--- src/rtl/alu_issue_ctrl.sv ---
// Multi-cycle issue/writeback controller for a combinational 32-bit MIPS-subset ALU.
// One instruction at a time: IDLE -> DECODE -> EXEC -> WB, all outputs registered.
module alu_issue_ctrl #(
    parameter logic TRAP_EN     = 1'b1,
    parameter logic ILLEGAL_EXC = 1'b1
) (
    input  logic        clk,
    input  logic        rst_n,
    input  logic        instr_valid,
    output logic        instr_ready,
    input  logic [31:0] instr,
    output logic [4:0]  rs_addr,
    output logic [4:0]  rt_addr,
    input  logic [31:0] rs_data,
    input  logic [31:0] rt_data,
    output logic [31:0] alu_a,
    output logic [31:0] alu_b,
    output logic [3:0]  alu_aluc,
    input  logic [31:0] alu_r,
    input  logic        alu_zero,
    input  logic        alu_overflow,
    output logic        wb_en,
    output logic [4:0]  wb_addr,
    output logic [31:0] wb_data,
    output logic        br_taken,
    output logic [31:0] br_offset,
    output logic        done,
    output logic        exc,
    output logic [1:0]  exc_code
);

    typedef enum logic [1:0] {
        S_IDLE   = 2'b00,
        S_DECODE = 2'b01,
        S_EXEC   = 2'b10,
        S_WB     = 2'b11
    } state_t;

    function automatic logic [31:0] sext16(input logic [15:0] v);
        return {{16{v[15]}}, v};
    endfunction

    function automatic logic [31:0] zext16(input logic [15:0] v);
        return {16'd0, v};
    endfunction

    state_t      state_r, state_nxt;
    logic [31:0] instr_r, instr_nxt;

    // Instruction class captured at the end of DECODE
    logic [4:0]  dest_r, dest_nxt;
    logic        wr_r, wr_nxt;
    logic        beq_r, beq_nxt;
    logic        bne_r, bne_nxt;
    logic        ovchk_r, ovchk_nxt;
    logic [31:0] br_off_r, br_off_nxt;

    logic        instr_ready_r, instr_ready_nxt;
    logic [31:0] alu_a_r, alu_a_nxt;
    logic [31:0] alu_b_r, alu_b_nxt;
    logic [3:0]  alu_aluc_r, alu_aluc_nxt;
    logic        wb_en_r, wb_en_nxt;
    logic [4:0]  wb_addr_r, wb_addr_nxt;
    logic [31:0] wb_data_r, wb_data_nxt;
    logic        br_taken_r, br_taken_nxt;
    logic [31:0] br_offset_r, br_offset_nxt;
    logic        done_r, done_nxt;
    logic        exc_r, exc_nxt;
    logic [1:0]  exc_code_r, exc_code_nxt;

    logic [5:0]  op_s;
    logic [5:0]  funct_s;
    logic [15:0] imm_s;
    logic [3:0]  dec_aluc_s;
    logic [31:0] dec_a_s;
    logic [31:0] dec_b_s;
    logic [4:0]  dec_dest_s;
    logic        dec_wr_s;
    logic        dec_beq_s;
    logic        dec_bne_s;
    logic        dec_ill_s;
    logic        ill_trap_s;
    logic        ov_trap_s;

    assign op_s    = instr_r[31:26];
    assign funct_s = instr_r[5:0];
    assign imm_s   = instr_r[15:0];

    // Instruction decode of the latched word: operands, aluc, destination, class
    always_comb begin
        dec_aluc_s = 4'b0000;
        dec_a_s    = rs_data;
        dec_b_s    = rt_data;
        dec_dest_s = instr_r[15:11];
        dec_wr_s   = 1'b0;
        dec_beq_s  = 1'b0;
        dec_bne_s  = 1'b0;
        dec_ill_s  = 1'b0;
        case (op_s)
            6'b000000: begin
                dec_wr_s = 1'b1;
                case (funct_s)
                    6'b100000: dec_aluc_s = 4'b0010;
                    6'b100001: dec_aluc_s = 4'b0000;
                    6'b100010: dec_aluc_s = 4'b0011;
                    6'b100011: dec_aluc_s = 4'b0001;
                    6'b100100: dec_aluc_s = 4'b0100;
                    6'b100101: dec_aluc_s = 4'b0101;
                    6'b100110: dec_aluc_s = 4'b0110;
                    6'b100111: dec_aluc_s = 4'b0111;
                    6'b101010: dec_aluc_s = 4'b1011;
                    6'b101011: dec_aluc_s = 4'b1010;
                    6'b000000: begin
                        dec_aluc_s = 4'b1110;
                        dec_a_s    = {27'd0, instr_r[10:6]};
                    end
                    6'b000010: begin
                        dec_aluc_s = 4'b1101;
                        dec_a_s    = {27'd0, instr_r[10:6]};
                    end
                    6'b000011: begin
                        dec_aluc_s = 4'b1100;
                        dec_a_s    = {27'd0, instr_r[10:6]};
                    end
                    6'b000100: dec_aluc_s = 4'b1110;
                    6'b000110: dec_aluc_s = 4'b1101;
                    6'b000111: dec_aluc_s = 4'b1100;
                    default: begin
                        dec_wr_s  = 1'b0;
                        dec_ill_s = 1'b1;
                    end
                endcase
            end
            6'b001000: begin dec_aluc_s = 4'b0010; dec_b_s = sext16(imm_s); dec_dest_s = instr_r[20:16]; dec_wr_s = 1'b1; end
            6'b001001: begin dec_aluc_s = 4'b0000; dec_b_s = sext16(imm_s); dec_dest_s = instr_r[20:16]; dec_wr_s = 1'b1; end
            6'b001010: begin dec_aluc_s = 4'b1011; dec_b_s = sext16(imm_s); dec_dest_s = instr_r[20:16]; dec_wr_s = 1'b1; end
            6'b001011: begin dec_aluc_s = 4'b1010; dec_b_s = sext16(imm_s); dec_dest_s = instr_r[20:16]; dec_wr_s = 1'b1; end
            6'b001100: begin dec_aluc_s = 4'b0100; dec_b_s = zext16(imm_s); dec_dest_s = instr_r[20:16]; dec_wr_s = 1'b1; end
            6'b001101: begin dec_aluc_s = 4'b0101; dec_b_s = zext16(imm_s); dec_dest_s = instr_r[20:16]; dec_wr_s = 1'b1; end
            6'b001110: begin dec_aluc_s = 4'b0110; dec_b_s = zext16(imm_s); dec_dest_s = instr_r[20:16]; dec_wr_s = 1'b1; end
            6'b001111: begin dec_aluc_s = 4'b1000; dec_b_s = zext16(imm_s); dec_dest_s = instr_r[20:16]; dec_wr_s = 1'b1; end
            6'b000100: begin dec_aluc_s = 4'b0001; dec_beq_s = 1'b1; end
            6'b000101: begin dec_aluc_s = 4'b0001; dec_bne_s = 1'b1; end
            default:   dec_ill_s = 1'b1;
        endcase
    end

    assign ill_trap_s = dec_ill_s & ILLEGAL_EXC;
    // The ALU overflow flag is only meaningful for the trapping add/sub opcodes
    assign ov_trap_s  = ovchk_r & alu_overflow & TRAP_EN;

    // Next-state logic and next values of every registered output
    always_comb begin
        state_nxt       = state_r;
        instr_nxt       = instr_r;
        dest_nxt        = dest_r;
        wr_nxt          = wr_r;
        beq_nxt         = beq_r;
        bne_nxt         = bne_r;
        ovchk_nxt       = ovchk_r;
        br_off_nxt      = br_off_r;
        alu_a_nxt       = 32'd0;
        alu_b_nxt       = 32'd0;
        alu_aluc_nxt    = 4'b0000;
        wb_en_nxt       = 1'b0;
        wb_addr_nxt     = 5'd0;
        wb_data_nxt     = 32'd0;
        br_taken_nxt    = 1'b0;
        br_offset_nxt   = 32'd0;
        done_nxt        = 1'b0;
        exc_nxt         = 1'b0;
        exc_code_nxt    = exc_code_r;
        case (state_r)
            S_IDLE: begin
                if (instr_valid) begin
                    instr_nxt = instr;
                    state_nxt = S_DECODE;
                end else begin
                    state_nxt = S_IDLE;
                end
            end
            S_DECODE: begin
                dest_nxt   = dec_dest_s;
                wr_nxt     = dec_wr_s;
                beq_nxt    = dec_beq_s;
                bne_nxt    = dec_bne_s;
                ovchk_nxt  = (dec_aluc_s == 4'b0010) || (dec_aluc_s == 4'b0011);
                br_off_nxt = {{14{imm_s[15]}}, imm_s, 2'b00};
                if (ill_trap_s) begin
                    state_nxt    = S_WB;
                    done_nxt     = 1'b1;
                    exc_nxt      = 1'b1;
                    exc_code_nxt = 2'b10;
                end else begin
                    state_nxt    = S_EXEC;
                    alu_a_nxt    = dec_a_s;
                    alu_b_nxt    = dec_b_s;
                    alu_aluc_nxt = dec_aluc_s;
                end
            end
            S_EXEC: begin
                state_nxt    = S_WB;
                done_nxt     = 1'b1;
                wb_addr_nxt  = dest_r;
                wb_data_nxt  = alu_r;
                br_taken_nxt = (beq_r & alu_zero) | (bne_r & ~alu_zero);
                if (beq_r || bne_r) begin
                    br_offset_nxt = br_off_r;
                end else begin
                    br_offset_nxt = 32'd0;
                end
                if (ov_trap_s) begin
                    exc_nxt      = 1'b1;
                    exc_code_nxt = 2'b01;
                end else begin
                    exc_code_nxt = 2'b00;
                    wb_en_nxt    = wr_r && (dest_r != 5'd0);
                end
            end
            S_WB:    state_nxt = S_IDLE;
            default: state_nxt = S_IDLE;
        endcase
        instr_ready_nxt = (state_nxt == S_IDLE);
    end

    // State, class and output registers with synchronous active-low reset
    always_ff @(posedge clk) begin
        if (!rst_n) begin
            state_r       <= S_IDLE;
            instr_r       <= 32'd0;
            dest_r        <= 5'd0;
            wr_r          <= 1'b0;
            beq_r         <= 1'b0;
            bne_r         <= 1'b0;
            ovchk_r       <= 1'b0;
            br_off_r      <= 32'd0;
            instr_ready_r <= 1'b1;
            alu_a_r       <= 32'd0;
            alu_b_r       <= 32'd0;
            alu_aluc_r    <= 4'b0000;
            wb_en_r       <= 1'b0;
            wb_addr_r     <= 5'd0;
            wb_data_r     <= 32'd0;
            br_taken_r    <= 1'b0;
            br_offset_r   <= 32'd0;
            done_r        <= 1'b0;
            exc_r         <= 1'b0;
            exc_code_r    <= 2'b00;
        end else begin
            state_r       <= state_nxt;
            instr_r       <= instr_nxt;
            dest_r        <= dest_nxt;
            wr_r          <= wr_nxt;
            beq_r         <= beq_nxt;
            bne_r         <= bne_nxt;
            ovchk_r       <= ovchk_nxt;
            br_off_r      <= br_off_nxt;
            instr_ready_r <= instr_ready_nxt;
            alu_a_r       <= alu_a_nxt;
            alu_b_r       <= alu_b_nxt;
            alu_aluc_r    <= alu_aluc_nxt;
            wb_en_r       <= wb_en_nxt;
            wb_addr_r     <= wb_addr_nxt;
            wb_data_r     <= wb_data_nxt;
            br_taken_r    <= br_taken_nxt;
            br_offset_r   <= br_offset_nxt;
            done_r        <= done_nxt;
            exc_r         <= exc_nxt;
            exc_code_r    <= exc_code_nxt;
        end
    end

    assign instr_ready = instr_ready_r;
    assign rs_addr     = instr_r[25:21];
    assign rt_addr     = instr_r[20:16];
    assign alu_a       = alu_a_r;
    assign alu_b       = alu_b_r;
    assign alu_aluc    = alu_aluc_r;
    assign wb_en       = wb_en_r;
    assign wb_addr     = wb_addr_r;
    assign wb_data     = wb_data_r;
    assign br_taken    = br_taken_r;
    assign br_offset   = br_offset_r;
    assign done        = done_r;
    assign exc         = exc_r;
    assign exc_code    = exc_code_r;

endmodule

--- config.mk ---
export PLATFORM = ihp-sg13g2
export DESIGN_NAME = alu_issue_ctrl
export DESIGN_NICKNAME = d
export VERILOG_FILES = /design/src/rtl/alu_issue_ctrl.sv
export SDC_FILE = /design/constraint.sdc
export NUM_CORES = 1
export LEC_CHECK = 0
export ABC_AREA = 1
export CAP_MARGIN = 15
export CELL_PAD_IN_SITES_DETAIL_PLACEMENT = 1
export CELL_PAD_IN_SITES_GLOBAL_PLACEMENT = 2
export CORE_UTILIZATION = 36
export DETAILED_ROUTE_END_ITERATION = 8
export DONT_BUFFER_PORTS = 1
export MAX_ROUTING_LAYER = Metal4
export PLACE_DENSITY = 0.8
export SLEW_MARGIN = 25
export SYNTH_ARGS = -nofsm -noshare
export SYNTH_HDL_FRONTEND = slang
export SYNTH_SLANG_ARGS = --single-unit
--- constraint.sdc ---
create_clock -name clk -period 1.2 [get_ports clk]
set_clock_uncertainty 0.15 [all_clocks]
set_input_delay 0.3 -clock clk [delete_from_list [all_inputs] [get_ports clk]]
set_output_delay 0.3 -clock clk [all_outputs]
set_load 0.01 [all_outputs]
==> results of run 1 <==
==> cell families after synthesis <==
family,after synthesis
and+or+nand+nor,208
DFF,187
AOI/OAI and AO/OA,170
buffers and inverters,148
other,2
==> worst max-delay path by stage <==
stage / startpoint / end / slack [ns] / cells past startpoint
floorplan: instr_r[31] / alu_aluc[0] / -0.08 / 10
detailed placement: instr_r[2] / alu_a[23] / -0.18 / 11
CTS: instr_r[30] / alu_b[23] / -0.16 / 11
global placement: instr_r[31] / alu_a[27] / -0.1 / 9
finish: instr_r[4] / alu_b[24] / -0.14 / 11
global route: instr_r[31] / alu_a[30] / -0.23 / 10
==> state kept, by name, summed over array words and instances, names as in the netlist, 2 cells and up <==
| name | flops |
|---|---|
| alu_a | 32 |
| wb_addr | 5 |
| exc_code | 2 |
| instr_r | 32 |
| wb_data | 32 |
| alu_aluc | 4 |
| br_off_r | 16 |
| alu_b | 32 |
| dest_r | 5 |
| state_r | 2 |
| br_offset | 16 |
==> report_power, final <==
part / switching [mW] / internal, mW
logic: 1.87 / 1.74
clock network: 2.03 / 3.97
registers: 0.511 / 9.78
total: 4.41 / 15.5
==> area by class of cell <==
type                            count  area, um2  area share [%]
Clock buffer                       49       1500            7.42
Sequential cell                   187       9180            45.2
Inverter                           78        450            2.22
Tie cell                          189       1370            6.76
Multi-Input combinational cell    378       3780            18.6
Clock inverter                      5       27.2           0.134
Timing Repair Buffer              267       3980            19.6
==> metal layers <==
layer	wire, um	part of all wire [%]	global-route usage, %
Metal2	20400	56	21.9
Metal3	15900	44	13.5
Metal4	236	0.65	0.0166
Metal5	0	0	-
==> per-stage QoR <==
| stage | power (mW) | cell area, um2 |
|---|---|---|
| after detailed placement | 12.9 | 15500 |
| after CTS | 19.5 | 19400 |
| after global placement | 12.8 | 15500 |
| final | 19.9 | 20300 |
| after global routing | 20.7 | 20300 |
| after floorplan | 11.8 | 15000 |
==> worst max-delay path, stage by stage, from the launching register on <==
cell	delay, ns
dfrbpq_2	0.19
nor2_2	0.10
nand3_1	0.12
nand3_1	0.08
nand2_2	0.06
nand2_2	0.03
nand3_1	0.07
buf_4	0.10
buf_16	0.08
buf_8	0.07
buf_16	0.08
a21oi_2	0.07
==> layout by cell type, fill, tap and decap left out, types with 2 or more instances in the layout <==
cell type / count
nor3_2: 20
buf_16: 25
buf_1: 58
nor2_1: 11
a221oi_1: 6
nand2_1: 66
dlygate4sd3_1: 136
buf_4: 18
dfrbpq_2: 9
nor2_2: 9
inv_1: 75
nand3_1: 11
dfrbpq_1: 178
a21oi_1: 64
buf_8: 50
buf_2: 29
nand2b_1: 2
nor3_1: 9
tielo: 2
nor2b_2: 4
nand2_2: 25
o21ai_1: 60
nor2b_1: 49
a21oi_2: 40
tiehi: 187
inv_2: 7
==> what timing repair did <==
item / CTS / global route
cloned: 0 / 0
setup buffers: 22 / 7
endpoints found under the hold margin: 155 / 40
gates resized for setup: 57 / 92
hold buffers: 120 / 17
setup endpoints to repair: 106 / 138
pin swaps: 10 / 16
==> results.yml, run 1 <==
clock_tree:
  clock_sinks: 187
  cts_made_buffers: 49
  cts-htree-levels: 5
  clk_latency_ns: 0.37
  clock-root-buffer: "buf_8"
  clk_pin_slew_ns: 0.03
  cts_tree: "done"
  clock_tree.buffer_depth: 3
floorplan:
  die_w_um: 229
  num_io_pins: 287
  num_tap_cells: 0
  die_area_um2: 52700
  die_h_um: 229
  core_um2: 37400
  start_util_pct: 36.4
  num_rows: 51
logic_synthesis:
  synthXorXnorAreaFrac_pct: 0
  synth_area_per_cell_um2: 19.0
  netlist_area_um2: 13600
  syn_inst: 715
  yosysSeqAreaShare_pct: 67.3
  synth_mux_area_share_pct: 0
  yosys.area_share.simple_pct: 12.6
  synth-compound-area-share_pct: 12.4
  synth_cell_types: 24
  synth.top_cell.area_share_pct: 67.3
  synth_comb_area_leader: "simple AND/OR/NAND/NOR gates"
  synth.area.top_cells: "dfrbpq_1 67%, a21oi_1 5.6%, nand2_1 4.7%, o21ai_1 4.0%, nor2b_1 3.5%"
  synth_most_common_cell: "dfrbpq_1"
  yosysTopAreaCell: "dfrbpq_1"
  ys_ff_latch: 187
  ys_top_cells_by_count: "187 x dfrbpq_1, 89 x nand2_1, 84 x a21oi_1"
  synth_flop_cell: "dfrbpq_1"
  synth_warnings: 1
routing:
  drtPass1Iterations: 4
  via_count: 5915
  wl_um: 36600
  via_per_inst: 5.13
  drc: 0
  initialDrtViolationCount: 344
  ant_nets: 0
  wl_per_cell_um: 31.7
layout:
  fillCellCount: 2314
  finish.utilization_pct: 54.3
  layoutNonFillerInstCount: 1153
  antenna_cells: 0
  nets: 1283
  layout-drive-gt1-share_pct: 20.6
  syn_to_final_growth_pct: 49.0
worst_setup_path:
  required_ns: 1.29
  cp-end-kind: "flip-flop"
  worst_setup_path_start_kind: "flip-flop"
  worstSetupPathType: "flip-flop to flip-flop"
  reg2reg_slack_ns: -0.14
  cp_max_fo: 8
  arrival_ns: 1.43
  reg2reg_depth: 11
  timing.rr.start: "instr_r[4]"
  worst_r2r_endpoint: "alu_b[24]"
status:
  status: "finished, violations left"
  violations: "fanout limit, setup timing"
sta:
  setup_viol: 73
  rsz0062_at_grt: "yes"
  relSlewSlack_pct: 83.8
  fmax_mhz: 745
  hold_slack_ns: 0.0508
  fin_ws_ns: -0.142
  finalCritPeriodShare_pct: 112
  fin_setup_tns_ns: -6.46
  hold_violations: 0
  min_period_ns: 1.34
  worst_pin_slew_ns: 0.406
  drv_fanout: 5
  slew_viol_final: 0
global_routing:
  overflow: 0
  grt_pass1_wl_um: 50600
  grt_util_all_layers_pct: 11.9
  grt_max_degree: 58
  first_global_vias: 6388
  antenna_found_initial: 0
hold_path:
  hp-start: "instr_valid"
  hold-path-endpoint: "state_r[0]"
  hold_depth: 3
  hold_path_class: "input port to flip-flop"
place:
  dp_cells: 945
  pre_cts_ws_ns: -0.175
  dp_hpwl_um: 24500
  gp_congestion: 0.609
  portBuffers: 0
power_and_ir_drop:
  peakVddDrop_uv: 17900
  leakage_nw: 1130
  p_per_area_nw_per_um2: 981
flow_run:
  max_cap_violations: 0
Note: power is estimated with default switching activity, not from simulation.
==> inputs of run 2 (changes only) <==
--- a/config.mk
+++ b/config.mk
@@ -8,11 +8,11 @@
 export ABC_AREA = 1
 export CAP_MARGIN = 15
-export CELL_PAD_IN_SITES_DETAIL_PLACEMENT = 1
-export CELL_PAD_IN_SITES_GLOBAL_PLACEMENT = 2
-export CORE_UTILIZATION = 36
+export CELL_PAD_IN_SITES_DETAIL_PLACEMENT = 0
+export CELL_PAD_IN_SITES_GLOBAL_PLACEMENT = 1
+export CORE_UTILIZATION = 43
 export DETAILED_ROUTE_END_ITERATION = 8
 export DONT_BUFFER_PORTS = 1
 export MAX_ROUTING_LAYER = Metal4
-export PLACE_DENSITY = 0.8
+export PLACE_DENSITY = 0.79
 export SLEW_MARGIN = 25
 export SYNTH_ARGS = -nofsm -noshare
--- a/constraint.sdc
+++ b/constraint.sdc
@@ -3,3 +3,3 @@
 set_input_delay 0.3 -clock clk [delete_from_list [all_inputs] [get_ports clk]]
 set_output_delay 0.3 -clock clk [all_outputs]
-set_load 0.01 [all_outputs]
+set_load 0.02 [all_outputs]
==> run 2 against run 1 <==
  * Largest power group unchanged
  * Via count up 2.1%
  * Clock power down 1%
  * First-iteration DRC count down 31%
  * Final area down 0.39%
  * Largest cell class unchanged
  * Final cell count up 0.35%
  * Die area down 14%
  * Setup slack worse by 0.12 ns
  * The run ends with hold timing, fanout limit, setup timing unresolved
==> results.yml, run 2 (synthesized netlist as in run 1, its figures left out) <==
place:
  gp_congestion: 0.638
  pre_cts_ws_ns: -0.140
  portBuffers: 0
  placed_area_um2: 15600
  dp_hpwl_um: 23000
floorplan:
  die_w_um: 213
  start_util_pct: 44.1
  num_tap_cells: 0
  core_um2: 30900
  num_rows: 46
  num_io_pins: 287
  die_h_um: 213
  die_area_um2: 45300
routing:
  initialDrtViolationCount: 237
  metal2_length_um: 18300
  drc: 0
  wl_um: 34100
  drtPass1Iterations: 4
  dr_wl_metal3_um: 15000
  wl_per_cell_um: 29.4
  ant_nets: 0
  wl_metal4_um: 779
  via_count: 6037
  via_per_inst: 5.22
sta:
  finalCritPeriodShare_pct: 122
  hold_slack_ns: -0.0167
  fin_ws_ns: -0.258
  drv_fanout: 2
  rsz0062_at_grt: "yes"
  relSlewSlack_pct: 89.6
  min_period_ns: 1.46
  hold_violations: 2
  slew_viol_final: 0
  setup_viol: 72
  worst_pin_slew_ns: 0.261
  fmax_mhz: 686
clock_tree:
  clock-root-buffer: "buf_8"
  clock_sinks: 187
  clock_tree.buffer_depth: 3
  clk_latency_ns: 0.37
  cts_tree: "done"
  clk_pin_slew_ns: 0.03
  cts_made_buffers: 49
  cts-htree-levels: 5
layout:
  fillCellCount: 1375
  antenna_cells: 0
  layout-drive-gt1-share_pct: 16.9
  final_cell_mix: "187 x tiehi, 184 x dfrbpq_1, 131 x dlygate4sd3_1"
  syn_to_final_growth_pct: 48.4
  final_common_cell: "tiehi"
  nets: 1287
  final_design_area_no_fill_um2: 20200
global_routing:
  grt_util_all_layers_pct: 12.9
  first_global_vias: 6061
  grt_pass1_wl_um: 47000
  grt_max_degree: 58
  antenna_found_initial: 0
  overflow: 0
worst_setup_path:
  cp_max_fo: 8
  required_ns: 1.27
  worstSetupPathType: "flip-flop to flip-flop"
  cp-end-kind: "flip-flop"
  arrival_ns: 1.53
  worst_setup_path_start_kind: "flip-flop"
power_and_ir_drop:
  p_per_area_nw_per_um2: 981
  peakVddDrop_uv: 15600
  total_power_mw: 19.8
  leakage_nw: 854
hold_path:
  hold_path_class: "input port to flip-flop"
status:
  violations: "hold timing, fanout limit, setup timing"
  status: "finished, violations left"
flow_run:
  max_cap_violations: 0
[run 2: layout make-up]
type | count | area [um2] | area share, %
sequential | 187 | 9170 | 45.4
timing repair buffer | 271 | 4010 | 19.9
multi-input combinational | 378 | 3670 | 18.2
clock buffer | 49 | 1500 | 7.45
tie | 189 | 1370 | 6.79
inverter | 78 | 446 | 2.21
clock inverter | 5 | 27.2 | 0.135
[run 2: worst max-delay path, cell delays in order (launching register included)]
cell and delay (ns):
dfrbpq_2 0.18, nor2_2 0.07, nand2_2 0.06, nor4_2 0.19
nand2_2 0.08, nand2_1 0.04, nand3_1 0.11, buf_8 0.13
buf_8 0.09, buf_8 0.08, nor3_1 0.12
[run 2: per-stage QoR]
| stage | utilization (%) | hold slack [ns] | TNS, ns | cells |
|---|---|---|---|---|
| 2_1_floorplan | - | 0.108 | -2.38 | 902 |
| 3_3_place_gp | 50.5 | 0.114 | -5.01 | 954 |
| 3_5_place_dp | 50.5 | 0.113 | -7.66 | 956 |
| 4_1_cts | 62.3 | -0.145 | -6.64 | 1120 |
| 5_1_grt | 65.4 | -0.0511 | -18.24 | 1157 |
| 6_report | 65.4 | -0.0167 | -10.84 | 1157 |
[run 2: where the power goes]
| part | internal, mW | switching, mW | total [mW] |
|---|---|---|---|
| combinational | 1.72 | 1.77 | 3.50 |
| clock | 3.97 | 1.95 | 5.92 |
| sequential | 9.78 | 0.640 | 10.4 |
[run 2: worst paths after layout]
kind	slack, ns	end	startpoint	cells after the start
worst max-delay path	-0.26	alu_a[16]	instr_r[30]	10
worst min-delay path	-0.02	instr_ready	rst_n	2
worst max register to register	-0.26	alu_a[16]	instr_r[30]	10
worst min register to register	0.12	br_offset[5]	br_off_r[5]	1
[run 2: what timing repair did]
| item | CTS | global route |
|---|---|---|
| setup buffers | 6 | 15 |
| endpoints found under the setup margin | 99 | 127 |
| pin swaps | 2 | 12 |
| hold buffers | 107 | 25 |
| gates cloned | 0 | 0 |
| gates resized for setup | 41 | 72 |
| endpoints found under the hold margin | 156 | 57 |
[run 2: layer usage]
layer / GRT usage [%] / part of all wire [%] / vias up
Metal1: - / - / 3135
Metal2: 23.3 / 54 / 2767
Metal3: 14.9 / 44 / 135
Metal4: 0.0682 / 2.3 / 0
Metal5: - / 0 / -
